File: src/rtl/accel_host_driver.sv
// accel_host_driver
//   Host-side initiator for the binarized CNN accelerator. The driver does
//   three jobs in turn:
//     1. Streams the conv1, conv2 and FC weight words from a host
//        valid/ready stream into the accelerator kernel-write port.
//     2. Presents one captured 28x28 binary image with a valid/ready
//        handshake.
//     3. Collects the 4-bit class result and measures the inference
//        latency, flagging a timeout if the result never arrives.
//   All outputs are registered. Reset is asynchronous and active-high.
//
// Ports
//   clk, rst                          clock, async active-high reset
//   start, skip_load, img_data        run request, weight reuse, image
//   w_valid/w_ready/w_data            host weight stream
//   kernel_in_valid/offset/addr/layer accelerator kernel write port
//   image_in_valid/ready, image       accelerator image handshake
//   class_out_valid/ready, class_out  accelerator class handshake
//   busy, weights_loaded              status
//   result_valid/class/cycles         inference result
//   timeout_err                       one-cycle timeout pulse
module accel_host_driver #(
    parameter int bW       = 8,
    parameter int L1_WORDS = 90,
    parameter int L2_WORDS = 1080,
    parameter int FC_WORDS = 960,
    parameter int TIMEOUT  = 4095
) (
    input  logic          clk,
    input  logic          rst,
    input  logic          start,
    input  logic          skip_load,
    input  logic [783:0]  img_data,
    input  logic          w_valid,
    output logic          w_ready,
    input  logic [bW-1:0] w_data,
    output logic          kernel_in_valid,
    output logic [bW-1:0] kernel_offset,
    output logic [10:0]   kernel_addr,
    output logic [1:0]    kernel_layer,
    output logic          image_in_valid,
    input  logic          image_in_ready,
    output logic [783:0]  image,
    input  logic          class_out_valid,
    output logic          class_out_ready,
    input  logic [3:0]    class_out,
    output logic          busy,
    output logic          weights_loaded,
    output logic          result_valid,
    output logic [3:0]    result_class,
    output logic [15:0]   result_cycles,
    output logic          timeout_err
);

    localparam logic [10:0] L1_LAST     = 11'(L1_WORDS - 1);
    localparam logic [10:0] L2_LAST     = 11'(L2_WORDS - 1);
    localparam logic [10:0] FC_LAST     = 11'(FC_WORDS - 1);
    localparam logic [15:0] TIMEOUT_CNT = 16'(TIMEOUT);

    typedef enum logic [2:0] {
        IDLE,
        LOAD1,
        LOAD2,
        LOADFC,
        SEND_IMG,
        WAIT_CLASS
    } state_t;

    state_t      state;
    logic [10:0] word_cnt;
    logic [15:0] lat_cnt;

    // Per-layer decode of the current load state.
    logic [10:0] layer_last;
    logic [1:0]  layer_code;
    logic        word_last;
    logic [15:0] lat_next;

    always_comb begin
        layer_last = L1_LAST;
        layer_code = 2'd1;
        case (state)
            LOAD2: begin
                layer_last = L2_LAST;
                layer_code = 2'd2;
            end
            LOADFC: begin
                layer_last = FC_LAST;
                layer_code = 2'd3;
            end
            default: begin
                layer_last = L1_LAST;
                layer_code = 2'd1;
            end
        endcase
        word_last = (word_cnt == layer_last);
        // Latency counter saturates rather than wrapping.
        lat_next  = (lat_cnt == 16'hFFFF) ? lat_cnt : lat_cnt + 16'd1;
    end

    always_ff @(posedge clk or posedge rst) begin
        if (rst) begin
            state           <= IDLE;
            word_cnt        <= '0;
            lat_cnt         <= '0;
            w_ready         <= 1'b0;
            kernel_in_valid <= 1'b0;
            kernel_offset   <= '0;
            kernel_addr     <= '0;
            kernel_layer    <= '0;
            image_in_valid  <= 1'b0;
            image           <= '0;
            class_out_ready <= 1'b0;
            busy            <= 1'b0;
            weights_loaded  <= 1'b0;
            result_valid    <= 1'b0;
            result_class    <= '0;
            result_cycles   <= '0;
            timeout_err     <= 1'b0;
        end else begin
            kernel_in_valid <= 1'b0;
            result_valid    <= 1'b0;
            timeout_err     <= 1'b0;

            case (state)
                IDLE: begin
                    if (start) begin
                        image <= img_data;
                        busy  <= 1'b1;
                        if (skip_load && weights_loaded) begin
                            state          <= SEND_IMG;
                            image_in_valid <= 1'b1;
                        end else begin
                            state    <= LOAD1;
                            w_ready  <= 1'b1;
                            word_cnt <= '0;
                        end
                    end
                end

                LOAD1, LOAD2, LOADFC: begin
                    // w_ready is held high throughout the load states, so a
                    // beat is simply w_valid.
                    if (w_valid) begin
                        kernel_in_valid <= 1'b1;
                        kernel_offset   <= w_data;
                        kernel_addr     <= word_cnt;
                        kernel_layer    <= layer_code;
                        if (word_last) begin
                            word_cnt <= '0;
                            case (state)
                                LOAD1:   state <= LOAD2;
                                LOAD2:   state <= LOADFC;
                                default: begin
                                    state          <= SEND_IMG;
                                    w_ready        <= 1'b0;
                                    image_in_valid <= 1'b1;
                                    weights_loaded <= 1'b1;
                                end
                            endcase
                        end else begin
                            word_cnt <= word_cnt + 11'd1;
                        end
                    end
                end

                SEND_IMG: begin
                    if (image_in_ready) begin
                        image_in_valid  <= 1'b0;
                        class_out_ready <= 1'b1;
                        lat_cnt         <= '0;
                        state           <= WAIT_CLASS;
                    end
                end

                WAIT_CLASS: begin
                    // A class arriving on the timeout cycle takes priority.
                    if (class_out_valid) begin
                        result_class    <= class_out;
                        result_cycles   <= lat_next;
                        result_valid    <= 1'b1;
                        class_out_ready <= 1'b0;
                        busy            <= 1'b0;
                        state           <= IDLE;
                    end else if (lat_next >= TIMEOUT_CNT) begin
                        timeout_err     <= 1'b1;
                        class_out_ready <= 1'b0;
                        busy            <= 1'b0;
                        state           <= IDLE;
                    end else begin
                        lat_cnt <= lat_next;
                    end
                end

                default: begin
                    state <= IDLE;
                end
            endcase
        end
    end

endmodule

File: config.mk
export PLATFORM = ihp-sg13g2
export DESIGN_NAME = accel_host_driver
export DESIGN_NICKNAME = d
export VERILOG_FILES = /design/src/rtl/accel_host_driver.sv
export SDC_FILE = /design/constraint.sdc
export NUM_CORES = 1
export LEC_CHECK = 0
export ABC_AREA = 1
export BUFFER_PORTS_ARGS = -buffer_cell sg13g2_buf_2
export CAP_MARGIN = 20
export CORE_AREA = 18 18 542 545
export DETAILED_ROUTE_END_ITERATION = 6
export DIE_AREA = 0 0 560 563
export PLACE_DENSITY = 0.46
export SYNTH_ARGS = -nofsm -noshare
export SYNTH_HDL_FRONTEND = slang
export SYNTH_SLANG_ARGS = --single-unit
File: constraint.sdc
create_clock -name clk -period 35.2 [get_ports clk]
set_clock_uncertainty 0.2 [all_clocks]
set_input_delay 8.8 -clock clk [delete_from_list [all_inputs] [get_ports clk]]
set_output_delay 8.8 -clock clk [all_outputs]
set_load 0.005 [all_outputs]
==> results.md <==
* Commonest register cell after synthesis: dfrbpq_1
* Routed vias at 24033
* Num CTS Buffers at 125
* Synthesized flop and latch total at 863
* Horiz. Die Dim at 560 um
* Core ar. at 275000 um^2
* Detailed Place HPWL at approximately 210000 um
* Initial antenna violation count at 62
* Synth Cell Area at a little over 60000 um^2
* All-Layer GR Usage at 0.0960
* Sink Count at 863
* Post-route ant nets at 0
* Root buffer cell: buf_16
* Insertion delay of the later-clocked pin in the worst-skew pair at 0.38 ns
* CTS tree: done
* Placed instance count at 3873
* Rows at approximately 140
* Setup Viol. Count Final at 0
* Post-synthesis mux area share at 0.242
* Avg Cell Area, Syn at 29.0 um^2
* Leading cell types in the layout, fill and taps excluded: buf_2, dfrbpq_1, mux2_1, buf_1, buf_16
* Critical Path Fanout Max at 8
* Post-CTS setup buffers at 0
* Syn Nets at 2881
* Synth Instances at 2078
* # port buffers at 1635
* Total I/O pin count at 1636
* CTS max path bufs at 3
* Failing checks: max-fanout violations
* Largest family of logic cells by synthesized area: multiplexers
* DR WL Metal4 at 2200 um
* Metal3 WL at 122000 um
* Max-fanout violation count at 1
* Commonest non-fill, non-tap cell in the layout: buf_2
* Area Overhead vs Synth at 36.0%
* Largest net degree at the start of global routing at 17
* Tap Count at 0
* TNS Setup at 0 ns
* Die area at 315000 um^2
* Compound-Gate Fraction of Synth Area at 0.0111
* Fmax at 86.8 MHz
* CP Capture Type: flop
* # hold bufs at CTS at 0
* Initial DRC Count at 1090
* Place WS at about 23 ns
* Vias in the first global route at between 20000 and 30000
* Final GP Congestion at about 0.63
* First-pass GRT wire length at 310000 um
* Fin nets at 4803
* Post-Route WL at between 200000 and 250000 um
* Critical path startpoint category: input pin
* Resized Gates After CTS at 0
* Post-synthesis xor/xnor area fraction at 0.00192
* CP Data Arrival Time at 11.59 ns
* Slack of the critical path at between 20 and 25 ns
* Max Slew Vio Count at 0
* DR pass1 iterations at 4
* Max Cap Violations at 0
* VDD IR max at 0.00105 V
* Synth warnings at 1
* HP Class: flop to flop
* H-tree Lvls at 4
* DR DRC count at 0
* Post-synthesis simple-gate area fraction at 0.0233
* Worst-margin pin slew at 0.332 ns
* Metal2 wire length at 119000 um
* Post-synthesis sequential area ratio at 0.701
* Die Y at around 560 um
* Initial Utilization at 0.219
* Fin Hold WS at 0.0860 ns
* Period Utilization, post-route at 0.327
* Share of layout cells above drive strength 1 at 0.447
* Slew headroom at 0.868
* Clk pin slew, worst setup/hold paths at 0.03 ns
* Grt ovf at 0
* Yosys cell types at 29
* Cell Pwr Density at 49.6 nW/um^2
* Final Hold Fails at 0
* Leak Pwr at 12700 nW
* WS Path Type: input pin to flop
* Fin crit period at 11.53 ns
* # fillers at 17914
* Critical Path RT at 35.26 ns
* Status: finished with violations
* Vias/cell at 5.99
* Final Non-Filler Cells at about 4000
* Drt wl/cell at a little over 60 um
* RSZ-0062 raised after global routing: no
* Power, Total at slightly above 4 mW
routing by layer:
| layer | up-vias | track usage | part of all wire |
|---|---|---|---|
| Metal5 | - | 0.00127 | 0.0053 |
| Metal4 | 114 | 0.00159 | 0.0090 |
| Metal3 | 307 | 0.175 | 0.50 |
| Metal2 | 11765 | 0.208 | 0.49 |
| Metal1 | 11847 | - | - |
power by group:
part	internal (mW)	switching, mW	total (mW)
combinational	0.593	0.465	1.06
sequential	1.98	0.184	2.16
clock	0.532	0.304	0.847
total	3.10	0.953	4.07
cells in the mapped netlist, types with 5 or more instances:
cell type / instances / share of area
a21o_1: 9 / 0.0019
a21oi_1: 41 / 0.0062
buf_1: 108 / 0.013
dfrbpq_1: 863 / 0.70
inv_1: 48 / 0.0043
mux2_1: 804 / 0.24
nand2_1: 49 / 0.0059
nand2_2: 18 / 0.0032
nand3_1: 21 / 0.0032
nand4_1: 5 / 0.00090
nor2_1: 43 / 0.0052
nor3_1: 15 / 0.0023
o21ai_1: 16 / 0.0024
xnor2_1: 7 / 0.0017
final timing paths:
| check | start | slack, ns | cells past startpoint | endpoint |
|---|---|---|---|---|
| max in group asynchronous | rst | 23.84 | 12 | image[698]$_DFFE_PP0P_ |
| worst min-delay path | lat_cnt[3]$_DFFE_PP0P_ | 0.09 | 2 | lat_cnt[3]$_DFFE_PP0P_ |
| worst max register to register | state[0]$_DFFE_PP0P_ | 31.70 | 14 | image[682]$_DFFE_PP0P_ |
| min in group asynchronous | rst | 8.53 | 2 | kernel_addr[1]$_DFFE_PP0P_ |
| worst max-delay path | start | 23.67 | 14 | image[682]$_DFFE_PP0P_ |
| worst min register to register | lat_cnt[3]$_DFFE_PP0P_ | 0.09 | 2 | lat_cnt[3]$_DFFE_PP0P_ |
worst max-delay path: stages:
cell	delay (ns)
buf_2	0.05
inv_1	0.04
nor2_1	0.08
buf_1	0.29
buf_1	0.30
buf_1	0.20
buf_1	0.20
buf_1	0.24
buf_1	0.25
buf_1	0.25
buf_1	0.22
buf_1	0.21
buf_1	0.25
mux2_1	0.21
registers in the layout (all words and copies together) (netlist names), 3 cells and up:
register and cells:
image 784, kernel_addr 11, kernel_offset 8, lat_cnt 16
result_class 4, result_cycles 16, state 3, word_cnt 11
kinds of logic (layout without fill, tap and decap cells):
family / after synthesis / count (layout)
mux: 804 / 804
other cells: 0 / 6
compound gates: 69 / 69
flops: 863 / 863
simple gates: 165 / 165
xor+xnor: 8 / 8
buf+inv: 169 / 2094
through the flow:
stage / util / instance area, um^2
5_1_grt: 0.298 / 82100
4_1_cts: 0.298 / 82000
3_3_place_gp: 0.277 / 76200
3_5_place_dp: 0.277 / 76200
6_report: 0.298 / 82100
2_1_floorplan: - / 60300
area by class of cell:
class	count	area [um^2]	area share
Timing Repair Buffer	1915	16900	0.205
Clock inverter	1	5.44	0.0000663
Multi-Input combinational cell	1046	16800	0.204
Antenna cell	6	32.7	0.000398
Sequential cell	863	42300	0.515
Clock buffer	129	5850	0.0713
Inverter	49	269	0.00327
No activity file was read; power rests on OpenSTA's default activity.
